$ cat src/rtl/camera_ctrl_pkg.sv
// Shared types and constants for the pixel-array capture sequencer.
// Readout steps, state encoding and the strobe decode used by camera_ctrl.
package camera_pkg;

  localparam int EXP_WIDTH = 5;

  typedef enum logic [1:0] {
    IDLE    = 2'd0,
    EXPOSE  = 2'd1,
    READOUT = 2'd2
  } state_e;

  localparam logic [2:0] RD_NRE1 = 3'd0;
  localparam logic [2:0] RD_ADC1 = 3'd1;
  localparam logic [2:0] RD_GAP  = 3'd2;
  localparam logic [2:0] RD_NRE2 = 3'd3;
  localparam logic [2:0] RD_ADC2 = 3'd4;
  localparam logic [2:0] RD_END  = 3'd5;

  typedef struct packed {
    logic erase;
    logic expose;
    logic nre_1;
    logic nre_2;
    logic adc;
  } strobes_t;

  localparam strobes_t STROBES_IDLE = '{erase: 1'b1, expose: 1'b0, nre_1: 1'b1,
                                        nre_2: 1'b1, adc: 1'b0};

  // Array pin levels for a given state/step; nre lines are active low.
  function automatic strobes_t decode_strobes(state_e st, logic [2:0] step);
    strobes_t s;
    s = '{erase: 1'b0, expose: 1'b0, nre_1: 1'b1, nre_2: 1'b1, adc: 1'b0};
    case (st)
      IDLE:    s = STROBES_IDLE;
      EXPOSE:  s.expose = 1'b1;
      READOUT: begin
        case (step)
          RD_NRE1: s.nre_1 = 1'b0;
          RD_ADC1: begin
            s.nre_1 = 1'b0;
            s.adc   = 1'b1;
          end
          RD_NRE2: s.nre_2 = 1'b0;
          RD_ADC2: begin
            s.nre_2 = 1'b0;
            s.adc   = 1'b1;
          end
          default: s.adc = 1'b0;
        endcase
      end
      default: s = STROBES_IDLE;
    endcase
    return s;
  endfunction

endpackage

$ cat src/rtl/camera_ctrl_if.sv
// Button inputs, array/ADC control pins and FSM debug view of camera_ctrl.
// Plain level signals: there is no valid/ready handshake on this bus.
interface camera_ctrl_if import camera_pkg::*; ();

  logic                 init;
  logic                 exp_increase;
  logic                 exp_decrease;
  logic                 erase;
  logic                 expose;
  logic                 nre_1;
  logic                 nre_2;
  logic                 adc;
  logic [EXP_WIDTH-1:0] exp_time;
  state_e               state_dbg;
  logic [2:0]           step_dbg;

  modport master (
    output init, exp_increase, exp_decrease,
    input  erase, expose, nre_1, nre_2, adc, exp_time, state_dbg, step_dbg
  );

  modport slave (
    input  init, exp_increase, exp_decrease,
    output erase, expose, nre_1, nre_2, adc, exp_time, state_dbg, step_dbg
  );

endinterface

$ cat src/rtl/camera_ctrl_timer.sv
// Exposure countdown: loadable down-counter that saturates at zero.
// done flags the last exposure cycle (count of 1 or below).
module exposure_timer import camera_pkg::*; (
  input  logic                 clk,
  input  logic                 reset_n,
  input  logic                 load,
  input  logic                 enable,
  input  logic [EXP_WIDTH-1:0] load_value,
  output logic                 done
);

  logic [EXP_WIDTH-1:0] count_q;
  logic [EXP_WIDTH-1:0] count_d;

  always_comb begin
    count_d = count_q;
    if (load) begin
      count_d = load_value;
    end else if (enable && (count_q != '0)) begin
      count_d = count_q - 1'b1;
    end
  end

  always_ff @(posedge clk or negedge reset_n) begin
    if (!reset_n) begin
      count_q <= '0;
    end else begin
      count_q <= count_d;
    end
  end

  assign done = (count_q <= EXP_WIDTH'(1));

endmodule

$ cat src/rtl/camera_ctrl.sv
// Capture sequencer: erase (idle) -> expose for exp_time cycles -> two-row
// readout. All array pins are registered; exp_time is adjustable only in IDLE.
module camera_ctrl import camera_pkg::*; #(
  parameter int EXP_MIN     = 2,
  parameter int EXP_MAX     = 30,
  parameter int EXP_DEFAULT = 16
) (
  input  logic          clk,
  input  logic          reset_n,
  camera_ctrl_if.slave  bus
);

  localparam logic [EXP_WIDTH-1:0] EXP_MIN_V     = EXP_MIN[EXP_WIDTH-1:0];
  localparam logic [EXP_WIDTH-1:0] EXP_MAX_V     = EXP_MAX[EXP_WIDTH-1:0];
  localparam logic [EXP_WIDTH-1:0] EXP_DEFAULT_V = EXP_DEFAULT[EXP_WIDTH-1:0];

  state_e               state_q, state_d;
  logic [2:0]           step_q, step_d;
  logic [EXP_WIDTH-1:0] exp_time_q, exp_time_d;
  strobes_t             strobes_q;
  logic                 timer_load;
  logic                 timer_enable;
  logic                 timer_done;

  exposure_timer u_timer (
    .clk        (clk),
    .reset_n    (reset_n),
    .load       (timer_load),
    .enable     (timer_enable),
    .load_value (exp_time_q),
    .done       (timer_done)
  );

  always_comb begin
    state_d      = state_q;
    step_d       = step_q;
    exp_time_d   = exp_time_q;
    timer_load   = 1'b0;
    timer_enable = (state_q == EXPOSE);
    case (state_q)
      IDLE: begin
        // init wins over the adjust buttons in the same cycle.
        if (bus.init) begin
          timer_load = 1'b1;
          state_d    = EXPOSE;
        end else if (bus.exp_increase && !bus.exp_decrease) begin
          if (exp_time_q < EXP_MAX_V) exp_time_d = exp_time_q + 1'b1;
        end else if (bus.exp_decrease && !bus.exp_increase) begin
          if (exp_time_q > EXP_MIN_V) exp_time_d = exp_time_q - 1'b1;
        end
      end
      EXPOSE: begin
        if (timer_done) begin
          state_d = READOUT;
          step_d  = RD_NRE1;
        end
      end
      READOUT: begin
        if (step_q == RD_END) begin
          state_d = IDLE;
          step_d  = RD_NRE1;
        end else begin
          step_d = step_q + 3'd1;
        end
      end
      default: begin
        state_d = IDLE;
        step_d  = RD_NRE1;
      end
    endcase
  end

  // Strobes are registered from the next state so pins line up with state_q.
  always_ff @(posedge clk or negedge reset_n) begin
    if (!reset_n) begin
      state_q    <= IDLE;
      step_q     <= RD_NRE1;
      exp_time_q <= EXP_DEFAULT_V;
      strobes_q  <= STROBES_IDLE;
    end else begin
      state_q    <= state_d;
      step_q     <= step_d;
      exp_time_q <= exp_time_d;
      strobes_q  <= decode_strobes(state_d, step_d);
    end
  end

  assign bus.erase     = strobes_q.erase;
  assign bus.expose    = strobes_q.expose;
  assign bus.nre_1     = strobes_q.nre_1;
  assign bus.nre_2     = strobes_q.nre_2;
  assign bus.adc       = strobes_q.adc;
  assign bus.exp_time  = exp_time_q;
  assign bus.state_dbg = state_q;
  assign bus.step_dbg  = step_q;

endmodule

$ cat src/flat_wrapper.sv
// flat-port wrapper written by rule: the top's interface ports become plain ports
module camera_ctrl_flat import camera_pkg::*;
#(
  parameter int EXP_MIN     = 2,
  parameter int EXP_MAX     = 30,
  parameter int EXP_DEFAULT = 16
)
  (clk, reset_n, bus_init, bus_exp_increase, bus_exp_decrease, bus_erase, bus_expose, bus_nre_1, bus_nre_2, bus_adc, bus_exp_time, bus_state_dbg, bus_step_dbg);
  camera_ctrl_if bus_i ();
  input  logic clk;
  input  logic reset_n;
  input wire logic [$bits(bus_i.init)-1:0] bus_init;
  input wire logic [$bits(bus_i.exp_increase)-1:0] bus_exp_increase;
  input wire logic [$bits(bus_i.exp_decrease)-1:0] bus_exp_decrease;
  output wire logic [$bits(bus_i.erase)-1:0] bus_erase;
  output wire logic [$bits(bus_i.expose)-1:0] bus_expose;
  output wire logic [$bits(bus_i.nre_1)-1:0] bus_nre_1;
  output wire logic [$bits(bus_i.nre_2)-1:0] bus_nre_2;
  output wire logic [$bits(bus_i.adc)-1:0] bus_adc;
  output wire logic [$bits(bus_i.exp_time)-1:0] bus_exp_time;
  output wire logic [$bits(bus_i.state_dbg)-1:0] bus_state_dbg;
  output wire logic [$bits(bus_i.step_dbg)-1:0] bus_step_dbg;
  assign bus_i.init = bus_init;
  assign bus_i.exp_increase = bus_exp_increase;
  assign bus_i.exp_decrease = bus_exp_decrease;
  assign bus_erase = bus_i.erase;
  assign bus_expose = bus_i.expose;
  assign bus_nre_1 = bus_i.nre_1;
  assign bus_nre_2 = bus_i.nre_2;
  assign bus_adc = bus_i.adc;
  assign bus_exp_time = bus_i.exp_time;
  assign bus_state_dbg = bus_i.state_dbg;
  assign bus_step_dbg = bus_i.step_dbg;
  camera_ctrl #(.EXP_MIN(EXP_MIN), .EXP_MAX(EXP_MAX), .EXP_DEFAULT(EXP_DEFAULT)) u_core (.clk(clk), .reset_n(reset_n), .bus(bus_i));
endmodule
$ cat config.mk
export PLATFORM = ihp-sg13g2
export DESIGN_NAME = camera_ctrl_flat
export DESIGN_NICKNAME = d
export VERILOG_FILES = /design/src/rtl/camera_ctrl_pkg.sv /design/src/rtl/camera_ctrl_if.sv /design/src/rtl/camera_ctrl_timer.sv /design/src/rtl/camera_ctrl.sv /design/src/flat_wrapper.sv
export SDC_FILE = /design/constraint.sdc
export NUM_CORES = 1
export LEC_CHECK = 0
export BUFFER_PORTS_ARGS = -buffer_cell sg13g2_buf_1
export CELL_PAD_IN_SITES_DETAIL_PLACEMENT = 0
export CELL_PAD_IN_SITES_GLOBAL_PLACEMENT = 1
export CORE_MARGIN = 18
export CORE_UTILIZATION = 43
export CTS_BUF_LIST = sg13g2_buf_4 sg13g2_buf_8 sg13g2_buf_16
export DETAILED_ROUTE_END_ITERATION = 10
export HOLD_SLACK_MARGIN = 0.06
export PLACE_DENSITY = 0.81
export SLEW_MARGIN = 10
export SYNTH_ARGS = -nofsm -noshare
export SYNTH_HDL_FRONTEND = slang
export SYNTH_SLANG_ARGS = --single-unit
$ cat constraint.sdc
create_clock -name clk -period 1.05 [get_ports clk]
set_input_delay 0.0525 -clock clk [delete_from_list [all_inputs] [get_ports clk]]
set_output_delay 0.0525 -clock clk [all_outputs]
set_load 0.02 [all_outputs]
======== Word-level counts from Yosys, hierarchy flattened ========
Index checks and enable logic that the tools add are counted.
storage, ports and cells
  bits of input ports ..................... 5
  output and inout bits ................... 15
  register bits after elaboration ......... 20
  word-level logic and storage cells ...... 63
cells by class
  $add $sub $neg .......................... 4
  equal/unequal tests ..................... 9
  $lt $le $gt $ge ......................... 3
  reduce and logical (&&, ||, !) cells .... 16
  bitwise operators ....................... 1
  multiplexer cells ....................... 21
operators by type and width
  kind                                                  number
  2-to-1 mux 5 bit                                      6
  subtractor 5 x 1 -> 5 bit (second input constant)     2
  2-to-1 mux 3 bit                                      3
  one-hot mux 3 bit (3 select lines)                    1
  OR reduction 2 bit                                    4
  2-to-1 mux 1 bit                                      7
  equality test 3 bit (second input constant)           2
  2-to-1 mux 2 bit                                      3
  one-hot mux 2 bit (3 select lines)                    1
  nonzero test 2 bit                                    3
  adder 5 x 1 -> 5 bit (second input constant)          1
  > comparator 5 x 2 -> 1 bit (second input constant)   1
  <= comparator 5 x 1 -> 1 bit (second input constant)  1
  < comparator 5 bit (second input constant)            1
  AND reduction 5 bit                                   1
  nonzero test 5 bit                                    1
  equality test 2 x 1 -> 1 bit (second input constant)  2
  equality test 2 bit (second input constant)           2
  adder 3 x 1 -> 3 bit (second input constant)          1
  equality test 3 x 1 -> 1 bit (second input constant)  1
  equality test 3 x 2 -> 1 bit (second input constant)  1
  logical AND 1 bit                                     3
  zero test 3 bit                                       1
  zero test 1 bit                                       2
  3 further kinds                                       3

======== Logic depth before layout (Yosys ltp) ========
Gate-level depths: netlist of run 1.
  depth in word-level cells ............... 7
  gate-level depth with buffers ........... 6
  mapped depth without buffers ............ 5

======== Modules after synthesis ========
A second synthesis of run 1 with hierarchy kept.
unflattened totals
  cell total of the unflattened synthesis .. 112
  area total of the unflattened synthesis .. 1850.7 um^2
modules (own cells, without submodules)
  module          seq. area each (um^2)  cells each  instances  area an instance (um^2)
  camera_ctrl     685.8                  77          1          1300.9
  exposure_timer  244.9                  35          1          549.7

======== Worst setup path after synthesis of run 1 ========
No wires, ideal clock.
  kind .................................... flip-flop to flip-flop
  from .................................... register u_core.bus.expose (netlist name)
  to ...................................... register u_core.exp_time_q[2] (netlist: u_core.bus.exp_time[2])
  data arrival time ....................... 863 ps
  required time ........................... 923 ps
  path slack .............................. 61 ps
  library setup time ...................... 127 ps
  buffers on the path ..................... 0
  period minus slack after synthesis ...... 989 ps
  cell stages (with the launch flop) ...... 6
  cells stage by stage .................... dfrbpq_1 > nor2_2 > and4_1 > a22oi_1 > a21oi_1 > xor2_1
RTL lines
  what                  RTL line           text
  to (signal assigned)  camera_ctrl.sv:83  exp_time_q <= exp_time_d;
  to (decl)             camera_ctrl.sv:19  logic [EXP_WIDTH-1:0] exp_time_q, exp_time_d;

======== Worst setup path in the final report of run 1 ========
  from .................................... register u_core.exp_time_q[1] (netlist: u_core.bus.exp_time[1])
  to ...................................... register u_core.exp_time_q[0] (netlist: u_core.bus.exp_time[0])
between the ends
  cells in the longest elaborated chain, start to end .. 3
  elaborated cells on any way between the ends .. 5
  those cells by class .................... 2 x order compare; 1 x eq/ne; 2 x reduce/logical
ends and longest elaborated chain
  what                                                                          RTL line
  < comparator 5 bit / > comparator 5 x 2 -> 1 bit (equally long branches)      camera_ctrl.sv:47, camera_ctrl.sv:49
  inequality test 2 bit (no line) / nonzero test 2 bit (equally long branches)  n/a
  AND reduction 5 bit (no line) (*)                                             n/a
Every way passes the cells marked *; elsewhere a longest branch is shown, timed or not.
A chain may end at the register's enable or synchronous reset.

==> impl_metrics.ini, run 1 <==
[run_status]
outcome = completed

[drt]
final_antenna_net_count = 0
drc = 0
via_per_inst = 5.85
dr.max_layer_used = Metal4
dr.pass1.iters = 4
vias = 796
wl_metal2_mm = 1.46
wl_metal4_um = 17
wire_per_inst_um = 20.8
drt_iter0_drc = 42
wl_metal3_mm = 1.35
drt_wl_total_mm = 2.83

[synth]
netlist.area_leader.share_pct = 51.1
ys.flop_type = dfrbpq_1
synth_seq_cells = 19
yosysUniqueCellTypes = 32
synthesis.nets = 109
synthTopCellsByArea = dfrbpq_1, o21ai_1, nor2_1
yosysWarnings = 1
syn_area_mm2 = 0.00182
ys_seq_area_share_pct = 51.1
synth.avg_cell_area_um2 = 17.5
synthCells = 104
yosysTopAreaCell = dfrbpq_1

[global_route]
grt.total_usage_pct = 4.30
grt_max_degree = 9
grt_pass1_wl_mm = 4.75
grt_pass1_vias = 821
grt_overflow = 0
grt_antenna_before_repair = 0

[power_and_ir_drop]
total_power_mw = 2.78
switchingPower_mw = 0.846
comb_power_share_pct = 31.2
peakVddDrop_v = 0.0310
power.share.switching_pct = 30.4
power.leakage_nw = 124
pwr-share-clk_pct = 12.0
seqPwrFrac_pct = 56.9
p_int_mw = 1.93
power_density_mw_per_mm2 = 1350

[placement]
io_buffers = 19
dp_hpwl_mm = 2.28
dp.cells = 129
place.gp.congestion = 0.491
pre_cts_ws_ns = 0.0582

[die]
start_util_pct = 46.5
nWellTaps = 0
die_h_um = 101
fp.dieArea_mm2 = 0.0102
rows = 16
coreArea_mm2 = 0.00392
die-width_um = 101
ios = 20

[sta]
slew_headroom_pct = 90.4
max_freq_ghz = 1.00
skew_ns = 0.00394
min_period_ns = 0.996
setup_slack_ns = 0.0537
worstMarginPinSlew_ns = 0.240
finalHoldViolCount = 0
drv_slew = 0
fin_setup_tns_ns = 0
rsz0062_at_grt = yes
drv_fanout = 0
final.period_utilization_pct = 94.9
setup_viol = 0

[clock_tree]
cts_made_buffers = 5
clk_latency_ns = 0.19
path_clk_slew_ns = 0.04
cts.sinks = 19
cts_tree = done
cts.htree.levels = 2
cts_hold_buf = 0
cts_root_buffer = buf_4
cts.path.max_buffers = 2

[critical_path]
path_buf_inv = 1
cp_top_family = flip-flops
crit_fanout = 8
crit_path_start_kind = flip-flop
critPathCaptureType = flip-flop
worstPathRequired_ns = 1.11
cp_cell_sequence = nand4_1 > a22oi_1 > buf_1 > xnor2_1
crit_slowest_cell = dfrbpq_1
slowest_delay_ns = 0.27
critPathKind = reg -> reg
arrival_ns = 1.06

[cells_and_area]
layout_common_cells = buf_1, dfrbpq_1, inv_1, o21ai_1, nor2_1
nets = 142
antennaDiodeCount = 0
final_common_cell = buf_1
drive_gt1_share_pct = 14.0
areaGrowthSynthToFinish_pct = 13.3
final_cells = 136

[worst_hold_path]
hold_class = in -> async

[run]
cap_viol_max_count = 0
==> timing repair <==
action / 4_1_cts / 5_1_grt
setup endpoints to repair: 0 / 9
setup buffers: 0 / 1
resized for setup: 0 / 4
==> path summary, 6_finish.rpt <==
path / from / end / slack, ns / cells past startpoint
max in group asynchronous: reset_n / u_core.u_timer.count_q[3]$_DFFE_PN0P_ / 0.60 / 2
setup / recovery: u_core.bus.exp_time[1]$_DFFE_PN0P_ / u_core.bus.exp_time[0]$_DFFE_PN0P_ / 0.05 / 4
hold / removal: reset_n / u_core.bus.expose$_DFF_PN0_ / 0.14 / 1
hold reg to reg: u_core.u_timer.count_q[4]$_DFFE_PN0P_ / u_core.u_timer.count_q[4]$_DFFE_PN0P_ / 0.30 / 2
setup reg to reg: u_core.bus.exp_time[1]$_DFFE_PN0P_ / u_core.bus.exp_time[0]$_DFFE_PN0P_ / 0.05 / 4
min in group clk: bus_init / u_core.bus.expose$_DFF_PN0_ / 0.14 / 3
==> final cells by class <==
| type | instances | area [um^2] |
|---|---|---|
| inverters | 9 | 50.8 |
| fillers | 233 | 1850 |
| clock buffers | 5 | 72.6 |
| multi-input cells | 73 | 791 |
| repair buffers | 29 | 210 |
| clock inverters | 1 | 5.44 |
| flip-flops and latches | 19 | 934 |
==> metal layers <==
layer   GRT usage [%]  up-vias
Metal3           6.94        2
Metal4              0        0
Metal2           10.7      360
Metal5              0        -
Metal1              -      434
==> synthesized netlist by cell type, types with 2 or more instances <==
| cell type | count |
|---|---|
| nor2b_1 | 3 |
| nor4_2 | 2 |
| or3_1 | 2 |
| o21ai_1 | 9 |
| a22oi_1 | 2 |
| buf_1 | 2 |
| dfrbpq_1 | 19 |
| nand3_1 | 5 |
| xnor2_1 | 4 |
| nor2_1 | 9 |
| nand4_1 | 2 |
| inv_1 | 8 |
| a21oi_1 | 4 |
| nor3_1 | 3 |
| nor2b_2 | 2 |
| nand2b_1 | 2 |
| a21o_1 | 3 |
| xor2_1 | 3 |
| nand2_1 | 6 |
| nand2b_2 | 2 |
==> flip-flops by register name, indices dropped and copies added (netlist names) <==
register and count:
u_core.bus.adc 1, u_core.bus.erase 1, u_core.bus.exp_time 5, u_core.bus.expose 1
u_core.bus.nre_1 1, u_core.bus.nre_2 1, u_core.bus.state_dbg 1, u_core.bus.step_dbg 3
u_core.u_timer.count_q 5
==> through the flow <==
step | hold slack [ns] | util, % | cell area, um^2
final | 0.137 | 52.7 | 2060
after global routing | 0.146 | 52.7 | 2060
after CTS | 0.120 | 52.1 | 2040
after detailed placement | 0.293 | 50.1 | 1970
after global placement | 0.286 | 50.1 | 1970
after floorplan | 0.150 | - | 1820
==> logic make-up (layout without fill, tap and decap cells) <==
group,count (synthesis),in the layout,share of synthesized area [%]
simple gates,46,46,25.7
compound gates,19,19,10.6
mux,1,1,0.996
xor+xnor,7,7,5.58
flops,19,19,51.1
buf+inv,12,44,6.08
==> power by group through the flow <==
stage	clock (mW)	combinational, mW	sequential (mW)
floorplan	0	0.569	1.65
global route	0.369	0.970	1.61
CTS	0.343	0.875	1.58
finish	0.332	0.866	1.58
global placement	0	0.867	1.58
detailed placement	0	0.868	1.59
No activity file was read; power rests on OpenSTA's default activity.
==> run 2: changes to the inputs <==
--- a/config.mk
+++ b/config.mk
@@ -17,4 +17,5 @@
 export SLEW_MARGIN = 10
 export SYNTH_ARGS = -nofsm -noshare
 export SYNTH_HDL_FRONTEND = slang
+export SYNTH_HIERARCHICAL = 1
 export SYNTH_SLANG_ARGS = --single-unit
==> impl_metrics.ini, run 2 <==
[global_route]
grt_antenna_before_repair = 0
grt_overflow = 0
grt.total_usage_pct = 4.81
grt_pass1_vias = 904
grt_pass1_wl_mm = 5.47
grt_max_degree = 9

[critical_path]
worst-r2r-cell-count = 5
crit_fanout = 4
worstPathRequired_ns = 1.11
critPathKind = reg -> reg
rr_startpoint = u_core/bus.exp_time[1]$_DFFE_PN0P_
rr_endpoint = u_core/bus.exp_time[4]$_DFFE_PN1P_
crit_path_start_kind = flip-flop
arrival_ns = 1.04
critPathCaptureType = flip-flop
rrSetupSlack_ns = 0.07

[die]
start_util_pct = 44.1
rows = 17
ios = 20
die-width_um = 102
fp.dieArea_mm2 = 0.0103
die_h_um = 102
nWellTaps = 0
coreArea_mm2 = 0.00419

[sta]
min_period_ns = 0.978
rsz0062_at_grt = no
skew_ns = 0.00215
fin_setup_tns_ns = 0
slew_headroom_pct = 89.5
drv_slew = 0
max_freq_ghz = 1.02
setup_viol = 0
finalHoldViolCount = 0
worstMarginPinSlew_ns = 0.264
drv_fanout = 0
final.period_utilization_pct = 93.1

[synth]
synth_commonest_cells = dfrbpq_1, nand2_1, a21oi_1, inv_1
synthesis.nets = 117
synthMuxAreaShare_pct = 1.96
synth_seq_cells = 19
ys.flop_type = dfrbpq_1
synth-compound-area-share_pct = 10.8
ys_seq_area_share_pct = 50.3
yosysTopAreaCell = dfrbpq_1
syn_area_mm2 = 0.00185
synthCells = 112
synth.avg_cell_area_um2 = 16.5
yosys.area_share.simple_pct = 29.0
yosysWarnings = 5
netlist.area_leader.share_pct = 50.3
synth_comb_area_leader = simple AND/OR/NAND/NOR gates
yosysUniqueCellTypes = 30
synthTopCellsByArea = dfrbpq_1, a21oi_1, nand2_1
yosysMostFrequentCell = dfrbpq_1
synth-xor-area-share_pct = 4.71

[clock_tree]
cts_tree = done
cts_hold_buf = 0
cts_root_buffer = buf_4
clk_latency_ns = 0.18
cts.htree.levels = 2
path_clk_slew_ns = 0.04
cts.path.max_buffers = 2
cts_made_buffers = 5
cts.sinks = 19

[placement]
dp_hpwl_mm = 2.62
place.gp.congestion = 0.491
io_buffers = 19
postPlaceCellArea_mm2 = 0.00207

[power_and_ir_drop]
power_density_mw_per_mm2 = 1390
power.leakage_nw = 133
peakVddDrop_v = 0.0114

[drt]
final_antenna_net_count = 0
wire_per_inst_um = 22.0
via_per_inst = 6.00
dr.pass1.iters = 4
vias = 918
drt_wl_total_mm = 3.36
drc = 0
drt_iter0_drc = 62

[run]
cap_viol_max_count = 0

[worst_hold_path]
hold_class = in -> async

[cells_and_area]
antennaDiodeCount = 0
layout_common_cells = buf_1, dfrbpq_1, nand2_1
final_common_cell = buf_1
nets = 159
fillers = 247
final_cell_area_mm2 = 0.00219
areaGrowthSynthToFinish_pct = 18.3
drive_gt1_share_pct = 10.5

[run_status]
outcome = completed
[run 2: metrics by stage]
stage | worst slack [ns] | hold WS [ns] | power [mW] | utilization (%) | std cells
after floorplan | 0.0654 | 0.150 | 2.29 | - | 112
after global placement | 0.112 | 0.292 | 2.65 | 49.4 | 142
after detailed placement | 0.0674 | 0.295 | 2.67 | 49.4 | 142
after CTS | 0.0587 | 0.134 | 3.02 | 51.2 | 148
after global routing | 0.0246 | 0.118 | 3.24 | 52.2 | 153
final | 0.0720 | 0.131 | 3.04 | 52.2 | 153
[run 2: cell families after synthesis]
kind of cell	after synthesis
DFF	19
xor gates and xnor gates	6
AOI/OAI and AO/OA	20
muxes	2
and+or+nand+nor	55
buffers and inverters	10
[run 2: critical path, stage by stage (launching register included)]
cell	delay [ns]
dfrbpq_1	0.20
buf_1	0.12
or4_1	0.23
mux2_1	0.13
nor2_1	0.07
xnor2_1	0.10
[run 2: what timing repair did]
action                                  4_1_cts  5_1_grt
gates resized for setup                       0        1
hold endpoints to repair                      0        0
endpoints found under the setup margin        0        4
setup buffers                                 0        5
[run 2: how the worst max path moves through the flow]
| stage | startpoint | end | slack, ns | cells after the start |
|---|---|---|---|---|
| floorplan | u_core/bus.exp_time[0]$_DFFE_PN0P_ | u_core/bus.exp_time[3]$_DFFE_PN0P_ | 0.07 | 5 |
| global placement | u_core/bus.exp_time[2]$_DFFE_PN0P_ | u_core/bus.exp_time[4]$_DFFE_PN1P_ | 0.11 | 5 |
| detailed placement | u_core/bus.exp_time[1]$_DFFE_PN0P_ | u_core/bus.exp_time[4]$_DFFE_PN1P_ | 0.07 | 5 |
| CTS | u_core/bus.exp_time[1]$_DFFE_PN0P_ | u_core/bus.exp_time[2]$_DFFE_PN0P_ | 0.06 | 5 |
| global route | u_core/bus.state_dbg[0]$_DFF_PN0_ | u_core/u_timer/count_q[1]$_DFFE_PN0P_ | 0.02 | 4 |
| finish | u_core/bus.exp_time[1]$_DFFE_PN0P_ | u_core/bus.exp_time[4]$_DFFE_PN1P_ | 0.07 | 5 |
[run 2: area by class of cell]
class,count,area [um^2],area share (%)
sequential,19,931,42.5
multi-input combinational,83,864,39.4
inverter,8,43.5,1.99
timing repair buffer,37,274,12.5
clock inverter,1,5.44,0.249
clock buffer,5,72.6,3.31
[run 2: power breakdown]
part / internal (mW) / switching, mW
logic: 0.501 / 0.637
registers: 1.39 / 0.173
clock network: 0.178 / 0.158
[run 2: routing by layer]
metal / GRT usage, % / vias to the layer above / wire length [um]
Metal4: 0 / 0 / 81
Metal1: - / 486 / -
Metal3: 7.67 / 24 / 1550
Metal5: 0 / - / 0
Metal2: 12.2 / 408 / 1730
==> run 3: changes to the inputs <==
--- a/config.mk
+++ b/config.mk
@@ -14,6 +14,8 @@
 export DETAILED_ROUTE_END_ITERATION = 10
 export HOLD_SLACK_MARGIN = 0.06
 export PLACE_DENSITY = 0.81
+export REMOVE_ABC_BUFFERS = 1
+export SETUP_SLACK_MARGIN = 0.3
 export SLEW_MARGIN = 10
 export SYNTH_ARGS = -nofsm -noshare
 export SYNTH_HDL_FRONTEND = slang
==> impl_metrics.ini, run 3 (synthesis gave the netlist of run 2 again) <==
[run_status]
outcome = completed

[die]
start_util_pct = 44.1
rows = 17
die-width_um = 102
nWellTaps = 0
coreArea_mm2 = 0.00419
ios = 20
fp.dieArea_mm2 = 0.0103
die_h_um = 102

[clock_tree]
cts_made_buffers = 5
cts.sinks = 19
cts_root_buffer = buf_4
cts.path.max_buffers = 2
cts_tree = done
path_clk_slew_ns = 0.04
cts_hold_buf = 0
clk_latency_ns = 0.19
cts.htree.levels = 2

[power_and_ir_drop]
pwr-share-clk_pct = 9.7
power.share.switching_pct = 32.2
p_int_mw = 2.40
power.leakage_nw = 117
comb_power_share_pct = 44.9
switchingPower_mw = 1.14
power_density_mw_per_mm2 = 1380
seqPwrFrac_pct = 45.3
peakVddDrop_v = 0.0117

[critical_path]
critPathKind = reg -> reg
cp_cell_sequence = buf_8 > or4_1 > mux2_1 > nor2_2 > xnor2_1
slowest_delay_ns = 0.22
worst-r2r-cell-count = 5
arrival_ns = 0.99
critPathCaptureType = flip-flop
rr_endpoint = u_core/bus.exp_time[4]$_DFFE_PN1P_
worstPathRequired_ns = 1.12
path_buf_inv = 1
rr_startpoint = u_core/bus.exp_time[2]$_DFFE_PN0P_
rrSetupSlack_ns = 0.12
crit_fanout = 3
crit_path_start_kind = flip-flop
crit_slowest_cell = or4_1
cp_top_family = simple AND/OR/NAND/NOR gates

[cells_and_area]
nets = 186
areaGrowthSynthToFinish_pct = 38.3
final_cells = 180
final_common_cell = buf_1
drive_gt1_share_pct = 30.6
final_cell_area_mm2 = 0.00256
final_core_util_pct = 61.0
antennaDiodeCount = 0
fillers = 229
multi_input_area_um2 = 934
regArea_um2 = 949
layout_common_cells = buf_1, buf_2, dfrbpq_2

[sta]
max_freq_ghz = 1.08
fin_hold_ws_ns = 0.184
skew_ns = 0.00492
worstMarginPinSlew_ns = 0.191
min_period_ns = 0.926
drv_slew = 0
slew_headroom_pct = 92.4
fin_setup_tns_ns = 0
setup_viol = 0
final.period_utilization_pct = 88.2
finalHoldViolCount = 0
rsz0062_at_grt = yes
drv_fanout = 0

[run]
cap_viol_max_count = 0

[drt]
final_antenna_net_count = 0
via_per_inst = 5.83
drc = 0
wl_metal4_um = 246
dr.pass1.iters = 4
vias = 1049
wl_metal3_mm = 1.69
drt_wl_total_mm = 3.99
wl_metal2_mm = 2.06
wire_per_inst_um = 22.2
drt_iter0_drc = 66

[global_route]
grt_overflow = 0
grt.total_usage_pct = 5.41
grt_antenna_before_repair = 0
grt_max_degree = 9
grt_pass1_vias = 1020
grt_pass1_wl_mm = 6.17

[placement]
dp_hpwl_mm = 2.58
postPlaceCellArea_mm2 = 0.00208
dp.cells = 143
io_buffers = 19
place.gp.congestion = 0.498

[worst_hold_path]
hold_start = bus_init
hold_depth = 4
hold_class = in -> reg
hold_end = u_core/bus.erase$_DFF_PN1_
[run 3: power by group through the flow]
stage                     clock network, mW  registers, mW  logic (mW)
after CTS                             0.350           1.58        1.44
after global placement                    0           1.57        1.08
after global routing                  0.376           1.63        1.73
final                                 0.345           1.60        1.59
after floorplan                           0           1.69       0.588
after detailed placement                  0           1.57        1.09
[run 3: worst max-delay path by stage]
stage | startpoint | endpoint | slack, ns | cells past startpoint
after floorplan | u_core/bus.state_dbg[0]$_DFF_PN0_ | u_core/u_timer/count_q[2]$_DFFE_PN0P_ | -0.09 | 4
after CTS | u_core/bus.exp_time[2]$_DFFE_PN0P_ | u_core/bus.exp_time[1]$_DFFE_PN0P_ | 0.16 | 5
after global routing | u_core/bus.exp_time[2]$_DFFE_PN0P_ | u_core/bus.exp_time[4]$_DFFE_PN1P_ | 0.08 | 5
final | u_core/bus.exp_time[2]$_DFFE_PN0P_ | u_core/bus.exp_time[4]$_DFFE_PN1P_ | 0.12 | 5
after detailed placement | u_core/bus.exp_time[1]$_DFFE_PN0P_ | u_core/bus.exp_time[2]$_DFFE_PN0P_ | 0.01 | 5
after global placement | u_core/bus.exp_time[2]$_DFFE_PN0P_ | u_core/bus.exp_time[4]$_DFFE_PN1P_ | 0.11 | 5
[run 3: worst min-delay path: cells and delay by family]
family / cells / cell delay, ns
compound gates: 1 / 0.05
buf+inv: 2 / 0.15
simple gates: 1 / 0.05
[run 3: area by class of cell]
type	instances	area share (%)
repair buffers	64	21.7
clock inverters	1	0.213
flip-flops and latches	19	37.1
inverters	8	1.70
clock buffers	5	2.83
multi-input cells	83	36.5
[run 3: per-layer routing]
metal   share of wire, %  track usage (%)
Metal5                 0                0
Metal2                51             14.3
Metal4               6.2            0.564
Metal3                42             7.74
[run 3: timing repair]
action,4_1_cts,5_1_grt
resized for setup,31,11
pin swaps,9,7
endpoints found under the setup margin,19,22
setup buffers,23,8
[run 3: through the flow]
stage	worst slack (ns)	total power, mW
finish	0.124	3.54
global route	0.0784	3.74
CTS	0.162	3.37
detailed placement	0.0142	2.67
global placement	0.113	2.64
floorplan	-0.0899	2.28
